This design was run with a modified .lib file in place of the original IHP SG13G2 PDK's. Gate delays, capacitances and power were changed (see the excerpt below), so these are not the results of the original IHP SG13G2. The PDK's .lef, .gds and wire RC files are unchanged.

--- src/rtl/io_uart_tx.sv ---
// Memory-mapped 8N1 UART transmitter: DATA writes feed a small FIFO that is
// serialised onto tx; STATUS reports FIFO/transmitter state and sticky overflow.
module io_uart_tx #(
   parameter int unsigned CLK_RATE     = 33_333_333,
   parameter int unsigned BAUD_RATE    = 19_200,
   parameter int unsigned BAUD_DIV     = CLK_RATE / BAUD_RATE,
   parameter int unsigned FIFO_DEPTH   = 8,
   parameter logic [31:0] BASE_ADDRESS = 32'h0000_7f30
) (
   input  logic        clk,
   input  logic        rst,
   input  logic [31:0] address,
   input  logic        MemWrite,
   input  logic        MemRead,
   input  logic [31:0] io_memory_write,
   output logic [31:0] io_memory_read,
   output logic        valid_io_read,
   output logic        tx
);

   localparam int PTR_W  = $clog2(FIFO_DEPTH);
   localparam int CNT_W  = PTR_W + 1;
   localparam int BAUD_W = $clog2(BAUD_DIV);

   localparam logic [BAUD_W-1:0] BAUD_LAST  = BAUD_W'(BAUD_DIV - 1);
   localparam logic [CNT_W-1:0]  COUNT_FULL = CNT_W'(FIFO_DEPTH);

   typedef enum logic [1:0] {
      S_IDLE,
      S_START,
      S_DATA,
      S_STOP
   } state_t;

   state_t             state;
   logic [BAUD_W-1:0]  baud_cnt;
   logic [2:0]         bit_idx;
   logic [7:0]         shift;

   logic [7:0]         mem [FIFO_DEPTH];
   logic [PTR_W-1:0]   wr_ptr;
   logic [PTR_W-1:0]   rd_ptr;
   logic [CNT_W-1:0]   count;
   logic               overflow;

   logic        data_hit;
   logic        status_hit;
   logic        push;
   logic        pop;
   logic        accept;
   logic        drop;
   logic        clear;
   logic        full;
   logic        empty;
   logic        bit_end;
   logic [7:0]  head;
   logic [31:0] count_wide;
   logic [3:0]  count_sat;
   logic [31:0] status_word;
   logic        unused_wdata;

   assign data_hit   = (address == BASE_ADDRESS);
   assign status_hit = (address == BASE_ADDRESS + 32'd4);
   assign push       = MemWrite & data_hit;
   assign clear      = MemWrite & status_hit & io_memory_write[3];
   assign full       = (count == COUNT_FULL);
   assign empty      = (count == '0);
   assign bit_end    = (baud_cnt == BAUD_LAST);
   assign head       = mem[rd_ptr];

   // The head leaves the FIFO when a frame starts from IDLE or chains off a stop bit.
   assign pop    = !empty && ((state == S_IDLE) || ((state == S_STOP) && bit_end));
   assign accept = push && (!full || pop);
   assign drop   = push && full && !pop;

   assign unused_wdata = ^{io_memory_write[31:8], io_memory_write[2:0]};

   always_comb begin
      // NOTE: every output of a combinational block gets a default first so no latch is inferred.
      count_wide  = 32'(count);
      count_sat   = (count_wide > 32'd15) ? 4'hf : count_wide[3:0];
      status_word = '0;
      status_word[0]   = full;
      status_word[1]   = empty;
      status_word[2]   = (state != S_IDLE);
      status_word[3]   = overflow;
      status_word[7:4] = count_sat;
   end

   // NOTE: the FIFO storage is deliberately left out of reset; empty pointers make stale contents unreachable.
   always_ff @(posedge clk) begin
      if (rst && accept) begin
         mem[wr_ptr] <= io_memory_write[7:0];
      end
   end

   // NOTE: all sequential state is assigned with <= so every register sees pre-edge values.
   always_ff @(posedge clk) begin
      if (!rst) begin
         io_memory_read <= '0;
         valid_io_read  <= 1'b0;
         wr_ptr         <= '0;
         rd_ptr         <= '0;
         count          <= '0;
         overflow       <= 1'b0;
      end else begin
         valid_io_read  <= MemRead & (data_hit | status_hit);
         io_memory_read <= (MemRead & status_hit) ? status_word : 32'd0;

         // A drop in the same cycle as a clear leaves the overflow flag set.
         if (drop) begin
            overflow <= 1'b1;
         end else if (clear) begin
            overflow <= 1'b0;
         end

         if (accept) begin
            wr_ptr <= wr_ptr + 1'b1;
         end
         if (pop) begin
            rd_ptr <= rd_ptr + 1'b1;
         end

         case ({accept, pop})
            2'b10:   count <= count + 1'b1;
            2'b01:   count <= count - 1'b1;
            default: count <= count;
         endcase
      end
   end

   always_ff @(posedge clk) begin
      if (!rst) begin
         state    <= S_IDLE;
         baud_cnt <= '0;
         bit_idx  <= '0;
         shift    <= '0;
         tx       <= 1'b1;
      end else begin
         case (state)
            S_IDLE: begin
               tx       <= 1'b1;
               baud_cnt <= '0;
               if (pop) begin
                  shift <= head;
                  state <= S_START;
                  tx    <= 1'b0;
               end
            end

            S_START: begin
               if (bit_end) begin
                  baud_cnt <= '0;
                  bit_idx  <= '0;
                  state    <= S_DATA;
                  tx       <= shift[0];
               end else begin
                  baud_cnt <= baud_cnt + 1'b1;
               end
            end

            S_DATA: begin
               if (bit_end) begin
                  baud_cnt <= '0;
                  shift    <= shift >> 1;
                  bit_idx  <= bit_idx + 1'b1;
                  if (bit_idx == 3'd7) begin
                     state <= S_STOP;
                     tx    <= 1'b1;
                  end else begin
                     tx <= shift[1];
                  end
               end else begin
                  baud_cnt <= baud_cnt + 1'b1;
               end
            end

            S_STOP: begin
               if (bit_end) begin
                  baud_cnt <= '0;
                  if (pop) begin
                     shift <= head;
                     state <= S_START;
                     tx    <= 1'b0;
                  end else begin
                     state <= S_IDLE;
                  end
               end else begin
                  baud_cnt <= baud_cnt + 1'b1;
               end
            end

            default: begin
               state <= S_IDLE;
               tx    <= 1'b1;
            end
         endcase
      end
   end

endmodule

--- config.mk ---
export PLATFORM = ihp-sg13g2
export DESIGN_NAME = io_uart_tx
export DESIGN_NICKNAME = d
export VERILOG_FILES = /design/src/rtl/io_uart_tx.sv
export SDC_FILE = /design/constraint.sdc
export NUM_CORES = 1
export LEC_CHECK = 0
export BUFFER_PORTS_ARGS = -buffer_cell sg13g2_buf_2
export CORE_MARGIN = 25
export CORE_UTILIZATION = 50
export DETAILED_ROUTE_END_ITERATION = 16
export HOLD_SLACK_MARGIN = 0.02
export LIB_FILES = /design/modified/sg13g2_stdcell_typ_1p20V_25C.lib
export PLACE_DENSITY = 0.82
export SLEW_MARGIN = 20
export SYNTH_ARGS = -nofsm -noshare
export SYNTH_HDL_FRONTEND = slang
export SYNTH_SLANG_ARGS = --single-unit
--- constraint.sdc ---
create_clock -name clk -period 3.1 [get_ports clk]
set_input_delay 0.155 -clock clk [delete_from_list [all_inputs] [get_ports clk]]
set_output_delay 0.155 -clock clk [all_outputs]
set_load 0.01 [all_outputs]
--- ihp-sg13g2_excerpts/config.mk ---
# From ihp-sg13g2/config.mk (excerpt)
# A value set with ?= is a default, which the design's own settings replace.
export DONT_USE_CELLS += \
sg13g2_lgcp_1 \
sg13g2_sighold \
sg13g2_slgcp_1 \
sg13g2_dfrbp_2
export MIN_ROUTING_LAYER    ?= Metal2
export MAX_ROUTING_LAYER    ?= Metal5
--- ihp-sg13g2_excerpts/tech.lef ---
# From ihp-sg13g2/lef/sg13g2_tech.lef (excerpt)
LAYER Metal1
  TYPE ROUTING ;
  DIRECTION HORIZONTAL ;
  PITCH 0.42 ;
  WIDTH 0.16 ;
END Metal1
LAYER Metal2
  TYPE ROUTING ;
  DIRECTION VERTICAL ;
  PITCH 0.48 ;
  WIDTH 0.20 ;
END Metal2
LAYER Metal3
  TYPE ROUTING ;
  DIRECTION HORIZONTAL ;
  PITCH 0.42 ;
  WIDTH 0.20 ;
END Metal3
LAYER Metal4
  TYPE ROUTING ;
  DIRECTION VERTICAL ;
  PITCH 0.48 ;
  WIDTH 0.20 ;
END Metal4
LAYER Metal5
  TYPE ROUTING ;
  DIRECTION HORIZONTAL ;
  PITCH 0.42 ;
  WIDTH 0.20 ;
END Metal5
# From ihp-sg13g2/lef/sg13g2_stdcell.lef (excerpt)
SITE CoreSite
  CLASS CORE ;
  SIZE 0.48 BY 3.78 ;
END CoreSite
--- ihp-sg13g2_excerpts/setRC.tcl ---
# From ihp-sg13g2/setRC.tcl (excerpt)
# kohm/um and pF/um, for estimates until the routed wires are extracted.
set_layer_rc -layer Metal2 -resistance 2.53519E-03 -capacitance 1.69121E-04
set_layer_rc -layer Metal3 -resistance 1.54329E-03 -capacitance 1.82832E-04
set_layer_rc -layer Metal4 -resistance 6.31424E-04 -capacitance 1.66454E-04
set_layer_rc -layer Metal5 -resistance 6.84051E-04 -capacitance 8.57431E-05
set_wire_rc -signal -resistance 2.07259E-03 -capacitance 1.73072E-04
set_wire_rc -clock -resistance 2.48603E-03 -capacitance 1.44812E-04
--- ihp-sg13g2_excerpts/modified/cells.lib ---
/* Modified .lib (not the original IHP SG13G2 values) */
/* Excerpt of the modified library that the flow read. Cells: for some kinds of gate, the type with
   the most total area after synthesis of run 1. It also covers part of the worst setup path after
   synthesis of run 1. Some of that path's arcs have their delay table, with only the index points
   near the path's slews and loads. Of an arc's conditions, only those that set its delay on the
   path are kept. Further tables are examples, with their first few index points only. Everything
   else is left out. */
/* /design/modified/sg13g2_stdcell_typ_1p20V_25C.lib (modified) */
library (sg13g2_stdcell_typ_1p20V_25C) {
  delay_model : table_lookup;
  capacitive_load_unit (1,pf);
  leakage_power_unit : "1pW";
  time_unit : "1ns";
  voltage_unit : "1V";
  input_threshold_pct_fall : 50;
  input_threshold_pct_rise : 50;
  nom_voltage : 1.2;
  output_threshold_pct_fall : 50;
  output_threshold_pct_rise : 50;
  slew_lower_threshold_pct_fall : 20;
  slew_lower_threshold_pct_rise : 20;
  slew_upper_threshold_pct_fall : 80;
  slew_upper_threshold_pct_rise : 80;
  power_lut_template (POWER_7x7ds1) {
    variable_1 : input_transition_time;
    variable_2 : total_output_net_capacitance;
  }
  lu_table_template (TIMING_DELAY_7x7ds1) {
    variable_1 : input_net_transition;
    variable_2 : total_output_net_capacitance;
  }
  power_lut_template (passive_POWER_7x1ds1) {
    variable_1 : input_transition_time;
  }
  cell (sg13g2_a21oi_1) {
    area : 9.072;
    cell_leakage_power : 106.464;
    pin (Y) {
      direction : "output";
      function : "!((A1*A2)+B1)";
    }
    pin (A1) {
      direction : "input";
      capacitance : 0.00277281;
    }
    pin (A2) {
      direction : "input";
      capacitance : 0.00280553;
    }
    pin (B1) {
      direction : "input";
      capacitance : 0.00264803;
    }
  }
  cell (sg13g2_a21oi_2) {
    area : 14.5152;
    pin (Y) {
      direction : "output";
      function : "!((A1*A2)+B1)";
      timing () {
        related_pin : "B1";
        timing_sense : negative_unate;
        timing_type : combinational;
        when : "(A1 * !A2)";
        cell_rise (TIMING_DELAY_7x7ds1) {
          index_1 ("0.0186, 0.0966");
          index_2 ("0.001, 0.0468");
          values ( \
            "0.0377872, 0.166566", \
            "0.062091, 0.199688" \
          );
        }
      }
    }
    pin (A1) {
      direction : "input";
      capacitance : 0.005348;
    }
    pin (A2) {
      direction : "input";
      capacitance : 0.00559386;
    }
    pin (B1) {
      direction : "input";
      capacitance : 0.0051889;
    }
  }
  cell (sg13g2_and2_1) {
    area : 9.072;
    cell_leakage_power : 125.225;
    pin (X) {
      direction : "output";
      function : "(A*B)";
    }
    pin (A) {
      direction : "input";
      capacitance : 0.0030765;
    }
    pin (B) {
      direction : "input";
      capacitance : 0.00306871;
    }
  }
  cell (sg13g2_and4_1) {
    area : 14.5152;
    pin (X) {
      direction : "output";
      function : "(A*B*C*D)";
      timing () {
        related_pin : "C";
        timing_sense : positive_unate;
        timing_type : combinational;
        cell_rise (TIMING_DELAY_7x7ds1) {
          index_1 ("0.0186, 0.0966, 0.174, 0.3294");
          index_2 ("0.001, 0.0234");
          values ( \
            "0.123466, 0.199192", \
            "0.149226, 0.225215", \
            "0.168861, 0.245894", \
            "0.199773, 0.27968" \
          );
        }
      }
    }
    pin (A) {
      direction : "input";
      capacitance : 0.00286742;
    }
    pin (B) {
      direction : "input";
      capacitance : 0.00301991;
    }
    pin (C) {
      direction : "input";
      capacitance : 0.00301434;
    }
    pin (D) {
      direction : "input";
      capacitance : 0.00302397;
    }
  }
  cell (sg13g2_buf_1) {
    area : 7.2576;
    cell_leakage_power : 140.103;
    pin (X) {
      direction : "output";
      function : "A";
      internal_power () {
        related_pin : "A";
        rise_power (POWER_7x7ds1) {
          index_1 ("0.0186, 0.0966, 0.174");
          index_2 ("0.001, 0.0234, 0.039");
          values ( \
            "0.00400009, 0.00428709, 0.00427972", \
            "0.00381013, 0.00404538, 0.00409914", \
            "0.00383673, 0.0040093, 0.00401533" \
          );
        }
      }
    }
    pin (A) {
      direction : "input";
      capacitance : 0.00233129;
    }
  }
  cell (sg13g2_buf_8) {
    area : 23.5872;
    pin (X) {
      direction : "output";
      function : "A";
      timing () {
        related_pin : "A";
        timing_sense : positive_unate;
        timing_type : combinational;
        cell_rise (TIMING_DELAY_7x7ds1) {
          index_1 ("0.0186, 0.0966, 0.174");
          index_2 ("0.001, 0.1872");
          values ( \
            "0.0351984, 0.0810879", \
            "0.0590175, 0.105648", \
            "0.0745139, 0.122381" \
          );
        }
      }
    }
    pin (A) {
      direction : "input";
      capacitance : 0.00882275;
    }
  }
  cell (sg13g2_dfrbpq_1) {
    area : 48.9888;
    cell_leakage_power : 581.988;
    pin (Q) {
      direction : "output";
      function : "IQ";
      timing () {
        related_pin : "CLK";
        timing_sense : non_unate;
        timing_type : rising_edge;
        cell_rise (TIMING_DELAY_7x7ds1) {
          index_1 ("0.0186, 0.0966");
          index_2 ("0.001, 0.0234");
          values ( \
            "0.107855, 0.152874", \
            "0.133779, 0.179194" \
          );
        }
      }
    }
    pin (CLK) {
      direction : "input";
      capacitance : 0.00243732;
      internal_power () {
        rise_power (passive_POWER_7x1ds1) {
          index_1 ("0.0186, 0.0966, 0.174");
          values ( \
            "0.0086165, 0.00831519, 0.00833578" \
          );
        }
      }
    }
    pin (D) {
      direction : "input";
      capacitance : 0.00124927;
    }
    pin (RESET_B) {
      direction : "input";
      capacitance : 0.00447626;
    }
    ff (IQ,IQN) {
      clear : "RESET_B'";
      clocked_on : "CLK";
      next_state : "D";
    }
  }
  cell (sg13g2_inv_1) {
    area : 5.4432;
    cell_leakage_power : 56.0728;
    pin (Y) {
      direction : "output";
      function : "!(A)";
      timing () {
        related_pin : "A";
        timing_sense : negative_unate;
        timing_type : combinational;
        cell_rise (TIMING_DELAY_7x7ds1) {
          index_1 ("0.0186, 0.0966");
          index_2 ("0.001, 0.0234");
          values ( \
            "0.0187139, 0.0772562", \
            "0.0362484, 0.115915" \
          );
        }
      }
    }
    pin (A) {
      direction : "input";
      capacitance : 0.00255203;
    }
  }
  cell (sg13g2_mux2_1) {
    area : 18.144;
    cell_leakage_power : 273.436;
    pin (X) {
      direction : "output";
      function : "(!S*A0)+(S*A1)";
      timing () {
        related_pin : "S";
        timing_sense : negative_unate;
        timing_type : combinational;
        when : "(A0 * !A1)";
        cell_fall (TIMING_DELAY_7x7ds1) {
          index_1 ("0.0186, 0.0966");
          index_2 ("0.001, 0.0234");
          values ( \
            "0.135835, 0.20059", \
            "0.168552, 0.233237" \
          );
        }
      }
      internal_power () {
        related_pin : "S";
        rise_power (POWER_7x7ds1) {
          index_1 ("0.0186, 0.0966, 0.174");
          index_2 ("0.001, 0.0234, 0.039");
          values ( \
            "0.00907677, 0.00945737, 0.00948487", \
            "0.00898543, 0.00934673, 0.00940513", \
            "0.00895423, 0.00924473, 0.00930633" \
          );
        }
      }
    }
    pin (A0) {
      direction : "input";
      capacitance : 0.00233566;
    }
    pin (A1) {
      direction : "input";
      capacitance : 0.00242307;
    }
    pin (S) {
      direction : "input";
      capacitance : 0.00424226;
    }
  }
  cell (sg13g2_nand2_1) {
    area : 7.2576;
    cell_leakage_power : 80.4331;
    pin (Y) {
      direction : "output";
      function : "!(A*B)";
    }
    pin (A) {
      direction : "input";
      capacitance : 0.00225103;
    }
    pin (B) {
      direction : "input";
      capacitance : 0.00232293;
    }
  }
  cell (sg13g2_nand3_1) {
    area : 9.072;
    pin (Y) {
      direction : "output";
      function : "!(A*B*C)";
      timing () {
        related_pin : "B";
        timing_sense : negative_unate;
        timing_type : combinational;
        cell_fall (TIMING_DELAY_7x7ds1) {
          index_1 ("0.0966, 0.174, 0.3294");
          index_2 ("0.001, 0.0234, 0.039");
          values ( \
            "0.0475805, 0.133839, 0.189921", \
            "0.0578621, 0.152767, 0.209828", \
            "0.0717252, 0.185116, 0.246608" \
          );
        }
      }
    }
    pin (A) {
      direction : "input";
      capacitance : 0.00224622;
    }
    pin (B) {
      direction : "input";
      capacitance : 0.0023474;
    }
    pin (C) {
      direction : "input";
      capacitance : 0.00232375;
    }
  }
  cell (sg13g2_nor2_1) {
    area : 7.2576;
    cell_leakage_power : 112.776;
    pin (Y) {
      direction : "output";
      function : "!(A+B)";
    }
    pin (A) {
      direction : "input";
      capacitance : 0.00282783;
    }
    pin (B) {
      direction : "input";
      capacitance : 0.00271473;
    }
  }
  cell (sg13g2_nor4_1) {
    area : 10.8864;
    pin (Y) {
      direction : "output";
      function : "!(A+B+C+D)";
      timing () {
        related_pin : "A";
        timing_sense : negative_unate;
        timing_type : combinational;
        cell_rise (TIMING_DELAY_7x7ds1) {
          index_1 ("0.0186, 0.0966");
          index_2 ("0.001, 0.0234");
          values ( \
            "0.120505, 0.397906", \
            "0.146807, 0.42502" \
          );
        }
      }
    }
    pin (A) {
      direction : "input";
      capacitance : 0.00277768;
    }
    pin (B) {
      direction : "input";
      capacitance : 0.00279279;
    }
    pin (C) {
      direction : "input";
      capacitance : 0.00276427;
    }
    pin (D) {
      direction : "input";
      capacitance : 0.00263431;
    }
  }
  cell (sg13g2_o21ai_1) {
    area : 9.072;
    cell_leakage_power : 198.825;
    pin (Y) {
      direction : "output";
      function : "!((A1+A2)*B1)";
      timing () {
        related_pin : "A1";
        timing_sense : negative_unate;
        timing_type : combinational;
        cell_rise (TIMING_DELAY_7x7ds1) {
          index_1 ("0.0186, 0.0966, 0.174");
          index_2 ("0.001, 0.0234");
          values ( \
            "0.0374312, 0.125231", \
            "0.053395, 0.143378", \
            "0.063775, 0.158908" \
          );
        }
      }
    }
    pin (A1) {
      direction : "input";
      capacitance : 0.00262981;
    }
    pin (A2) {
      direction : "input";
      capacitance : 0.00260567;
    }
    pin (B1) {
      direction : "input";
      capacitance : 0.00250351;
    }
  }
  cell (sg13g2_or4_1) {
    area : 14.5152;
    cell_leakage_power : 131.556;
    pin (X) {
      direction : "output";
      function : "(A+B+C+D)";
    }
    pin (A) {
      direction : "input";
      capacitance : 0.00217379;
    }
    pin (B) {
      direction : "input";
      capacitance : 0.00209761;
    }
    pin (C) {
      direction : "input";
      capacitance : 0.00207009;
    }
    pin (D) {
      direction : "input";
      capacitance : 0.00200112;
    }
  }
  cell (sg13g2_or4_2) {
    area : 16.3296;
    pin (X) {
      direction : "output";
      function : "(A+B+C+D)";
      timing () {
        related_pin : "C";
        timing_sense : positive_unate;
        timing_type : combinational;
        cell_fall (TIMING_DELAY_7x7ds1) {
          index_1 ("0.0186, 0.0966");
          index_2 ("0.001, 0.0468, 0.078");
          values ( \
            "0.160879, 0.240962, 0.275454", \
            "0.180533, 0.260672, 0.295252" \
          );
        }
      }
    }
    pin (A) {
      direction : "input";
      capacitance : 0.00215705;
    }
    pin (B) {
      direction : "input";
      capacitance : 0.00209591;
    }
    pin (C) {
      direction : "input";
      capacitance : 0.00206934;
    }
    pin (D) {
      direction : "input";
      capacitance : 0.00199757;
    }
  }
  cell (sg13g2_tiehi) {
    area : 7.2576;
    cell_leakage_power : 76.6473;
    pin (L_HI) {
      direction : "output";
      function : "1";
    }
  }
  cell (sg13g2_xnor2_1) {
    area : 14.5152;
    cell_leakage_power : 200.61;
    pin (Y) {
      direction : "output";
      function : "!(A^B)";
      timing () {
        related_pin : "A";
        timing_sense : non_unate;
        timing_type : combinational;
        cell_rise (TIMING_DELAY_7x7ds1) {
          index_1 ("0.0186, 0.0966, 0.174");
          index_2 ("0.001, 0.0234, 0.039");
          values ( \
            "0.0435169, 0.149132, 0.221078", \
            "0.0655502, 0.174866, 0.247103", \
            "0.0792378, 0.197094, 0.269954" \
          );
        }
      }
    }
    pin (A) {
      direction : "input";
      capacitance : 0.00483474;
    }
    pin (B) {
      direction : "input";
      capacitance : 0.00437595;
    }
  }
}
# results with the modified .lib
=== The excerpt's cells in the synthesized netlist of run 1 ===
{| class="wikitable"
|+ Cells by type
! library cell !! count !! area (um^2)
|-
| dfrbpq_1 || 112 || 5486.7
|-
| mux2_1 || 73 || 1324.5
|-
| buf_1 || 38 || 275.8
|-
| nor2_1 || 38 || 275.8
|-
| o21ai_1 || 26 || 235.9
|-
| nand2_1 || 27 || 196.0
|-
| a21oi_1 || 19 || 172.4
|-
| xnor2_1 || 9 || 130.6
|-
| nand3_1 || 13 || 117.9
|-
| and2_1 || 11 || 99.8
|-
| inv_1 || 16 || 87.1
|-
| nor4_1 || 8 || 87.1
|-
| and4_1 || 4 || 58.1
|-
| buf_8 || 2 || 47.2
|-
| a21oi_2 || 2 || 29.0
|-
| or4_1 || 2 || 29.0
|-
| or4_2 || 1 || 16.3
|-
| tiehi || 1 || 7.3
|-
| types not in the excerpt (20) || 95 || 1553.1
|-
| all cells || 497 || 10229.5
|}

=== Cell delays on the worst setup path before layout of run 1 ===
No wires, ideal clock.

* Path type: input -> register
* Input arrival: 0.1550 ns

{| class="wikitable"
|+ Arc by arc
! library cell !! arc !! edge in and out !! slew at the input (ns) !! fanout !! output load (pF) !! arc delay (ns) !! arrival at the output (ns)
|-
| nor4_1 || A->Y || fall->rise || 0.0000 || 1 || 0.0024 || 0.1319 || 0.2869
|-
| nand3_1 || B->Y || rise->fall || 0.1078 || 4 || 0.0121 || 0.0923 || 0.3792
|-
| or4_2 || C->X || fall->fall || 0.0788 || 2 || 0.0076 || 0.1876 || 0.5668
|-
| a21oi_2 || B1->Y || fall->rise || 0.0455 || 8 || 0.0211 || 0.1040 || 0.6708
|-
| and4_1 || C->X || rise->rise || 0.1080 || 1 || 0.0090 || 0.1792 || 0.8500
|-
| buf_8 || A->X || rise->rise || 0.0564 || 8 || 0.0342 || 0.0550 || 0.9050
|-
| mux2_1 || S->X || rise->fall || 0.0202 || 1 || 0.0013 || 0.1372 || 1.0423
|}

* Arrival: 1.0423 ns
* Required time: 3.0164 ns
* Path slack: 1.9741 ns

# results with the modified .lib
==> results of run 1 <==
[final timing paths]
path,startpoint,endpoint,cells past startpoint
max,baud_cnt[0],mem[5][2],6
min,MemRead,valid_io_read,2
max reg2reg,baud_cnt[0],mem[5][2],6
min reg2reg,overflow,io_memory_read[3],1
[power breakdown]
part	switching, W	internal [W]
combinational	0.000188	0.000196
clock	0.000384	0.000536
sequential	0.0000423	0.00158
[metrics by stage]
| step | std cells | hold WS [ns] | worst slack, ns |
|---|---|---|---|
| detailed placement | 639 | 0.1908 | 1.536 |
| CTS | 656 | 0.1112 | 1.518 |
| global route | 656 | 0.08863 | 1.419 |
| finish | 656 | 0.1163 | 1.513 |
| global placement | 639 | 0.1905 | 1.590 |
| floorplan | 631 | 0.1842 | 1.974 |
[final cells by class]
class                   instances  share of cell area
flip-flops and latches        112              0.4585
inverters                      16            0.007277
clock buffers                  17             0.06261
repair buffers                 67             0.04867
multi-input cells             308              0.3405
tie cells                     136             0.08247
[critical path, cell delays in order, from the launching register on]
cell and delay [ns]:
dfrbpq_1 0.14, and3_2 0.15, and4_1 0.24, nand4_1 0.14, a21oi_2 0.17, nand4_1 0.42
mux2_1 0.22
[cells in the final DEF (no fill, tap or decap), types with 8 or more instances in the layout]
master      n
a21oi_1    19
and2_1     11
buf_1      14
buf_16     16
buf_2      53
dfrbpq_1  112
inv_1      16
mux2_1     73
mux4_1     16
nand2_1    27
nand3_1    13
nand4_1    11
nor2_1     38
nor2b_1     8
nor3_1     10
nor4_1      8
o21ai_1    26
tiehi     112
tielo      24
xnor2_1     9
[flip-flops by register name (all words and copies together) (netlist names), named ones only]
signal          count
baud_cnt           11
bit_idx             3
count               4
io_memory_read      8
mem                64
overflow            1
rd_ptr              3
shift               8
state               2
tx                  1
valid_io_read       1
wr_ptr              3
[metal layers]
layer	track usage	routed length [um]
Metal3	0.1012	8009
Metal2	0.1686	9766
Metal5	0	2
Metal4	0.001819	389
[cell families after synthesis]
group,share of synthesized area
flip-flops,0.5364
AO/OA/AOI/OAI,0.05125
other,0.001419
XOR/XNOR,0.02270
AND/OR/NAND/NOR,0.1353
buffers and inverters,0.06385
multiplexers,0.1891
==> run_results.csv, run 1 <==
group,metric,value,unit
clock_tree,hold_buffers,0,
worst_hold_path,hp-class,"input port to register",
sta,finClkSkew,0.009355,ns
synth,avgSynthCellArea,20.58,um^2
placed_design,port_buffers,53,
grt,grtUsageTotal,0.06602,
sta,slew_violations,0,
grt,grt_start_max_net_pins,17,
flow_run,drv_cap,0,
floorplanning,nWellTaps,0,
cells_and_area,seqCellArea,5487,um^2
synth,synth.most_common_cell,"dfrbpq_1",
synth,synth_top_area_frac,0.5364,
outcome,status,"complete, but fails checks",
placed_design,placed_cell_area,11220,um^2
grt,grt_pass1_wl,27.77,mm
critical_path,worstSetupPathType,"register to register",
sta,max_slew_margin,0.8059,
sta,finalSetupTns,0,ns
critical_path,regToRegSetupSlack,1.51,ns
cells_and_area,diodes,0,
routing,vias,3829,
placed_design,place_hpwl,13.67,mm
synth,ys_ff_latch,112,
routing,wl_per_cell,27.69,um
clock_tree,clk_pin_slew,0.02,ns
critical_path,end_kind,"register",
floorplanning,die_area,37260,um^2
grt,grt_pass1_vias,3943,
sta,fmax,630.0,MHz
sta,setup_viol,0,
clock_tree,clk_latency,0.18,ns
clock_tree,cts.sinks,112,
cells_and_area,fin_nets,726,
clock_tree,cts_resized,0,
grt,grt.overflow.total,0,
clock_tree,cts_tree,"built",
synth,yosysSeqAreaShare,0.5364,
synth,yosysUniqueCellTypes,38,
sta,worst_pin_slew,0.4868,ns
floorplanning,core-area,19940,um^2
routing,drt_iter0_markers,185,
critical_path,crit_fanout,8,
critical_path,arrival,1.68,ns
routing,first_pass_iters,4,
placed_design,routabilityCongestion,0.6346,
clock_tree,cts_setup_buffers,0,
sta,rsz0062_at_grt,"false",
power_and_ir_drop,p_total,0.002929,W
floorplanning,die-height,193.0,um
clock_tree,numCtsBuffers,17,
synth,synth_common_cells,"dfrbpq_1, mux2_1, buf_1, nor2_1, nand2_1",
synth,yosys_warnings,1,
floorplanning,core.rowCount,37,
sta,drv_fanout,1,
synth,synthCells,497,
synth,yosys.area.top_type,"dfrbpq_1",
clock_tree,htree_levels,4,
cells_and_area,fillers,967,
sta,fin_crit_sh,0.5121,
synth,synthesis.area,10230,um^2
critical_path,crit_path_start_kind,"register",
routing,postRouteAntennaNets,0,
floorplanning,initial_core_util,0.5131,
cells_and_area,multi_input_area,4075,um^2
cells_and_area,fin_area,11970,um^2
floorplanning,die_x,193.0,um
outcome,violations,"fanout limit",
clock_tree,cts_root_buf,"buf_8",
grt,antenna_found_initial,0,
routing,drt_wl_total,18.17,mm
floorplanning,io_pins,102,
sta,hold_viol,0,
sta,period_needed,1.587,ns
cells_and_area,final_util,0.6002,
cells_and_area,area_growth,16.99,%
synth,synth_area_leaders,"dfrbpq_1, mux2_1, mux4_1, buf_1, nor2_1",
routing,drcViolationCount,0,
cells_and_area,drive_above_1_share,0.1204,
synth,ys.flop_type,"dfrbpq_1",
critical_path,cp_data_required_time,3.19,ns
clock_tree,clockBufferDepth,2,
power_and_ir_drop,power_density,244.7,nW/um^2
power_and_ir_drop,irDropWorstVdd,2.873,mV
power_and_ir_drop,p_leak,733.8,nW
routing,vias_per_cell,5.837,
Power figures use the tool's default switching activity.
==> run 2, diff against run 1 <==
--- a/config.mk
+++ b/config.mk
@@ -11,7 +11,7 @@
 export DETAILED_ROUTE_END_ITERATION = 16
 export HOLD_SLACK_MARGIN = 0.02
 export LIB_FILES = /design/modified/sg13g2_stdcell_typ_1p20V_25C.lib
-export PLACE_DENSITY = 0.82
+export PLACE_DENSITY = 0.85
 export SLEW_MARGIN = 20
 export SYNTH_ARGS = -nofsm -noshare
 export SYNTH_HDL_FRONTEND = slang
==> constraint.sdc (replaced) <==
create_clock -name clk -period 1.46 [get_ports clk]
set_input_delay 0.073 -clock clk [delete_from_list [all_inputs] [get_ports clk]]
set_output_delay 0.073 -clock clk [all_outputs]
set_load 0.01 [all_outputs]
# results with the modified .lib
==> run_results.csv, run 2 (synthesis results as in run 1) <==
group,metric,value,unit
outcome,status,"complete, but fails checks",
outcome,violations,"fanout limit",
critical_path,crit_slowest_cell,"a21oi_2",
routing,drt_iter0_markers,265,
floorplanning,io_pins,102,
placed_design,port_buffers,53,
power_and_ir_drop,power.share.switching,0.2073,
power_and_ir_drop,p_leak,722.9,nW
floorplanning,nWellTaps,0,
clock_tree,cts.sinks,112,
power_and_ir_drop,power.net_switching,0.001286,W
routing,route.metal3.wl,7.702,mm
grt,antenna_found_initial,0,
critical_path,critPathMaxStageDelay,0.19,ns
floorplanning,die_area,37260,um^2
sta,fmax,742.9,MHz
floorplanning,initial_core_util,0.5131,
clock_tree,cts_root_buf,"buf_8",
worst_hold_path,hp-class,"input port to register",
power_and_ir_drop,irDropWorstVdd,4.293,mV
clock_tree,clockBufferDepth,2,
routing,vias,3878,
clock_tree,clk_latency,0.18,ns
cells_and_area,largest_register_ffs,64,
grt,grtUsageTotal,0.06602,
routing,drt_wl_total,18.07,mm
cells_and_area,area_growth,18.13,%
power_and_ir_drop,clkPwrFrac,0.312,
sta,setup_viol,0,
cells_and_area,final_util,0.6061,
grt,grt_pass1_vias,4085,
placed_design,routabilityCongestion,0.6233,
power_and_ir_drop,power_density,513.3,nW/um^2
routing,vias_per_cell,5.788,
critical_path,worstSetupPathType,"register to register",
cells_and_area,layout_common_cells,"dfrbpq_1, tiehi, mux2_1",
cells_and_area,fillers,973,
routing,first_pass_iters,4,
routing,wl_per_cell,26.97,um
cells_and_area,diodes,0,
cells_and_area,drive_above_1_share,0.1224,
placed_design,place_hpwl,13.91,mm
cells_and_area,reg_top3,"mem: 64 flops, baud_cnt: 11 flops",
critical_path,end_kind,"register",
placed_design,dp.cells,652,
routing,routed-wl-metal4,382,um
grt,grt_pass1_wl,28.05,mm
critical_path,crit_fanout,8,
sta,worst_pin_slew,0.3818,ns
power_and_ir_drop,pwr-share-seq,0.555,
sta,hold_viol,0,
grt,grt.overflow.total,0,
clock_tree,numCtsBuffers,17,
critical_path,crit_path_start_kind,"register",
power_and_ir_drop,p_int,0.004916,W
clock_tree,cts_tree,"built",
sta,period_needed,1.346,ns
sta,rsz0062_at_grt,"false",
floorplanning,core-area,19940,um^2
critical_path,cp_top_family,"simple AND/OR/NAND/NOR gates",
grt,grt_start_max_net_pins,17,
critical_path,crit_buf_inv,1,
sta,fin_crit_sh,0.9220,
floorplanning,die-height,193.0,um
critical_path,arrival,1.44,ns
sta,drv_fanout,1,
clock_tree,clk_pin_slew,0.02,ns
floorplanning,core.rowCount,37,
cells_and_area,fin_nets,740,
routing,drcViolationCount,0,
power_and_ir_drop,p_comb_frac,0.133,
cells_and_area,top_register,"mem",
critical_path,cp_data_required_time,1.55,ns
clock_tree,htree_levels,4,
sta,finalSetupTns,0,ns
critical_path,crit_top_cell,"and4_1",
cells_and_area,fin_cells,670,
routing,drt-metal2-wl,9.988,mm
sta,slew_violations,0,
sta,max_slew_margin,0.8477,
critical_path,path_cells,"and3_2 -> and4_1 -> nand4_1 -> a21oi_2 -> and4_1 -> buf_2 -> mux2_1",
sta,finClkSkew,0.007807,ns
flow_run,drv_cap,0,
clock_tree,cts_resized,0,
floorplanning,die_x,193.0,um
routing,postRouteAntennaNets,0,
run 2: worst min-delay path, stage by stage:
cell	delay, ns
buf_2	0.05
nand2_1	0.04
nor2_1	0.03
run 2: stage by stage:
| step | hold slack [ns] | area (um^2) | worst slack [ns] | power, W |
|---|---|---|---|---|
| floorplan | 0.1460 | 11200 | 0.3359 | 0.004106 |
| global placement | 0.1909 | 11320 | 0.2097 | 0.004226 |
| detailed placement | 0.1906 | 11320 | 0.1130 | 0.004255 |
| CTS | 0.02572 | 12070 | 0.1108 | 0.006218 |
| global route | 0.04276 | 12080 | 0.01953 | 0.006419 |
| finish | 0.03397 | 12080 | 0.1139 | 0.006202 |
run 2: cell type report:
type	count	area, um^2	share of cell area
Sequential cell	112	5487	0.4541
Multi-Input combinational cell	308	4075	0.3372
Tie cell	136	987.0	0.08168
Clock buffer	17	749.3	0.06201
Timing Repair Buffer	81	698.5	0.05781
Inverter	16	87.09	0.007207
run 2: worst paths after layout:
path	depth (start not counted)	to	startpoint	slack, ns
setup / recovery	7	mem[1][0]	baud_cnt[0]	0.11
hold / removal	3	io_memory_read[7]	address[2]	0.03
setup reg to reg	7	mem[1][0]	baud_cnt[0]	0.11
hold reg to reg	1	io_memory_read[3]	overflow	0.19
run 2: power groups by stage:
stage / Clock [W] / Sequential (W) / Combinational [W]
final: 0.00194 / 0.00344 / 0.000827
after detailed placement: 0 / 0.00345 / 0.000805
after floorplan: 0 / 0.00340 / 0.000704
after CTS: 0.00197 / 0.00344 / 0.000813
after global placement: 0 / 0.00344 / 0.000781
after global routing: 0.00207 / 0.00345 / 0.000901
run 2: timing repair:
action	CTS	global route
hold endpoints to repair	0	1
hold buffers	0	1
setup buffers	0	0
run 2: routing by layer:
| layer | vias to the layer above | part of all wire | track usage |
|---|---|---|---|
| Metal4 | 0 | 0.021 | 0.0007274 |
| Metal2 | 1771 | 0.55 | 0.1751 |
| Metal3 | 70 | 0.43 | 0.09705 |
| Metal5 | - | 0 | 0 |
| Metal1 | 2037 | - | - |
==> run 3, diff against run 2 <==
--- a/config.mk
+++ b/config.mk
@@ -11,7 +11,7 @@
 export DETAILED_ROUTE_END_ITERATION = 16
 export HOLD_SLACK_MARGIN = 0.02
 export LIB_FILES = /design/modified/sg13g2_stdcell_typ_1p20V_25C.lib
-export PLACE_DENSITY = 0.85
+export PLACE_DENSITY = 0.74
 export SLEW_MARGIN = 20
 export SYNTH_ARGS = -nofsm -noshare
 export SYNTH_HDL_FRONTEND = slang
==> constraint.sdc (replaced) <==
create_clock -name clk -period 1.3 [get_ports clk]
set_input_delay 0.065 -clock clk [delete_from_list [all_inputs] [get_ports clk]]
set_output_delay 0.065 -clock clk [all_outputs]
set_load 0.01 [all_outputs]
# results with the modified .lib
==> run_results.csv, run 3 (synthesis results as in run 1) <==
group,metric,value,unit
outcome,status,"complete, but fails checks",
outcome,violations,"fanout limit",
worst_hold_path,holdPathStages,3,
sta,whs,0.03119,ns
clock_tree,cts_tree,"built",
routing,drt_iter0_markers,196,
power_and_ir_drop,power.share.switching,0.2060,
worst_hold_path,hp-start,"address[2]",
power_and_ir_drop,power_density,573.2,nW/um^2
critical_path,worstSetupPathType,"register to register",
routing,postRouteAntennaNets,0,
placed_design,port_buffers,53,
clock_tree,htree_levels,4,
floorplanning,initial_core_util,0.5131,
floorplanning,nWellTaps,0,
power_and_ir_drop,p_total,0.006960,W
critical_path,cp_top_family,"simple AND/OR/NAND/NOR gates",
cells_and_area,fin_nets,746,
routing,wl_per_cell,25.72,um
routing,routed.top_layer,"Metal4",
power_and_ir_drop,clkPwrFrac,0.312,
critical_path,critPathMaxStageDelay,0.17,ns
cells_and_area,multi_input_area,4075,um^2
power_and_ir_drop,power.net_switching,0.001434,W
sta,max_slew_margin,0.8798,
power_and_ir_drop,p_comb_frac,0.135,
sta,hold_viol,0,
routing,route.metal3.wl,7.747,mm
sta,period_needed,1.206,ns
critical_path,arrival,1.30,ns
clock_tree,clk_latency,0.18,ns
routing,vias,3882,
clock_tree,numCtsBuffers,17,
routing,routed-wl-metal4,297,um
floorplanning,core.rowCount,37,
sta,fmax,829.2,MHz
critical_path,reg2reg_depth,8,
worst_hold_path,worstHoldEndpoint,"io_memory_read[2]",
placed_design,place_hpwl,13.30,mm
critical_path,cp_data_required_time,1.39,ns
critical_path,regToRegSetupSlack,0.09,ns
sta,setup_viol,0,
floorplanning,core-area,19940,um^2
power_and_ir_drop,p_int,0.005526,W
clock_tree,clk_pin_slew,0.02,ns
sta,drv_fanout,1,
cells_and_area,drive_above_1_share,0.1302,
sta,slew_violations,0,
power_and_ir_drop,pwr-share-seq,0.553,
critical_path,crit_buf_inv,2,
critical_path,crit_fanout,8,
critical_path,crit_path_start_kind,"register",
sta,finClkSkew,0.006163,ns
floorplanning,die_x,193.0,um
sta,worst_pin_slew,0.3013,ns
critical_path,path_cells,"and3_2 -> and4_1 -> nand4_1 -> buf_2 -> a21oi_2 -> and4_1 -> buf_4 -> mux2_1",
cells_and_area,fillers,981,
grt,grt_pass1_vias,4067,
floorplanning,die_area,37260,um^2
power_and_ir_drop,p_leak,717.1,nW
routing,drt-metal2-wl,9.340,mm
clock_tree,cts.sinks,112,
cells_and_area,final_util,0.6091,
routing,drcViolationCount,0,
grt,grt.overflow.total,0,
cells_and_area,seqCellArea,5487,um^2
critical_path,r2r-end,"mem[1][5]",
sta,rsz0062_at_grt,"false",
sta,finalSetupTns,0,ns
routing,vias_per_cell,5.743,
flow_run,drv_cap,0,
floorplanning,die-height,193.0,um
grt,grtUsageTotal,0.06421,
cells_and_area,layout_common_cells,"dfrbpq_1, tiehi, mux2_1",
cells_and_area,diodes,0,
routing,drt_wl_total,17.38,mm
critical_path,crit_slowest_cell,"and4_1",
cells_and_area,largest_register_ffs,64,
cells_and_area,top_register,"mem",
placed_design,routabilityCongestion,0.6248,
critical_path,crit_top_cell,"and4_1",
routing,first_pass_iters,4,
clock_tree,cts_root_buf,"buf_8",
floorplanning,io_pins,102,
cells_and_area,area_growth,18.71,%
grt,antenna_found_initial,0,
grt,grt_start_max_net_pins,17,
power_and_ir_drop,irDropWorstVdd,4.426,mV
worst_hold_path,hp-class,"input port to register",
sta,fin_crit_sh,0.9277,
critical_path,end_kind,"register",
cells_and_area,reg_top3,"mem: 64 flops, baud_cnt: 11 flops",
clock_tree,clockBufferDepth,2,
grt,grt_pass1_wl,27.04,mm
critical_path,reg2reg_from,"baud_cnt[0]",
## run 3: cell count changes in the layout (fill, tap and decap cells not counted)
cell,delta
buf_2,+5
buf_4,+1
## run 3: power groups by stage
stage	registers [W]	clock network, W	logic (W)
detailed placement	0.00387	0	0.000921
CTS	0.00385	0.00222	0.000928
floorplan	0.00382	0	0.000791
global route	0.00386	0.00234	0.00102
finish	0.00385	0.00217	0.000937
global placement	0.00386	0	0.000901
## run 3: cell type report
| class | instances | share of cell area |
|---|---|---|
| clock buffer | 17 | 0.06171 |
| inverter | 16 | 0.007172 |
| multi-input combinational | 308 | 0.3356 |
| sequential | 112 | 0.4518 |
| tie | 136 | 0.08128 |
| timing repair buffer | 87 | 0.06245 |
## run 3: through the flow
stage / worst slack [ns] / instances / area, um^2
6_report: 0.09399 / 676 / 12140
5_1_grt: 0.02280 / 676 / 12140
3_3_place_gp: 0.1012 / 656 / 11360
3_5_place_dp: 0.06544 / 656 / 11360
2_1_floorplan: 0.1759 / 631 / 11200
4_1_cts: 0.04299 / 674 / 12130
## run 3: worst max-delay path by stage
stage	startpoint	end	slack (ns)	cells after the start
2_1_floorplan	baud_cnt[0]	mem[1][3]	0.18	8
3_3_place_gp	baud_cnt[0]	mem[1][6]	0.10	7
3_5_place_dp	baud_cnt[0]	mem[1][5]	0.07	7
4_1_cts	baud_cnt[0]	mem[1][5]	0.04	7
5_1_grt	baud_cnt[0]	shift[7]	0.02	7
6_report	baud_cnt[0]	mem[1][5]	0.09	8
## run 3: worst min-delay path: cells and delay by family
kind / cells / cell delay, ns
buf+inv: 1 / 0.04
simple gates: 2 / 0.07
## run 3: per-layer routing
layer / track usage / vias to the layer above
Metal5: 0 / -
Metal4: 0 / 0
Metal3: 0.1003 / 68
Metal2: 0.1633 / 1764
Metal1: - / 2050
## run 3: timing repair
item,in CTS,in global routing
setup buffers,0,2
hold buffers,1,0
endpoints found under the hold margin,1,0
resized for setup,0,0
setup endpoints to repair,0,11
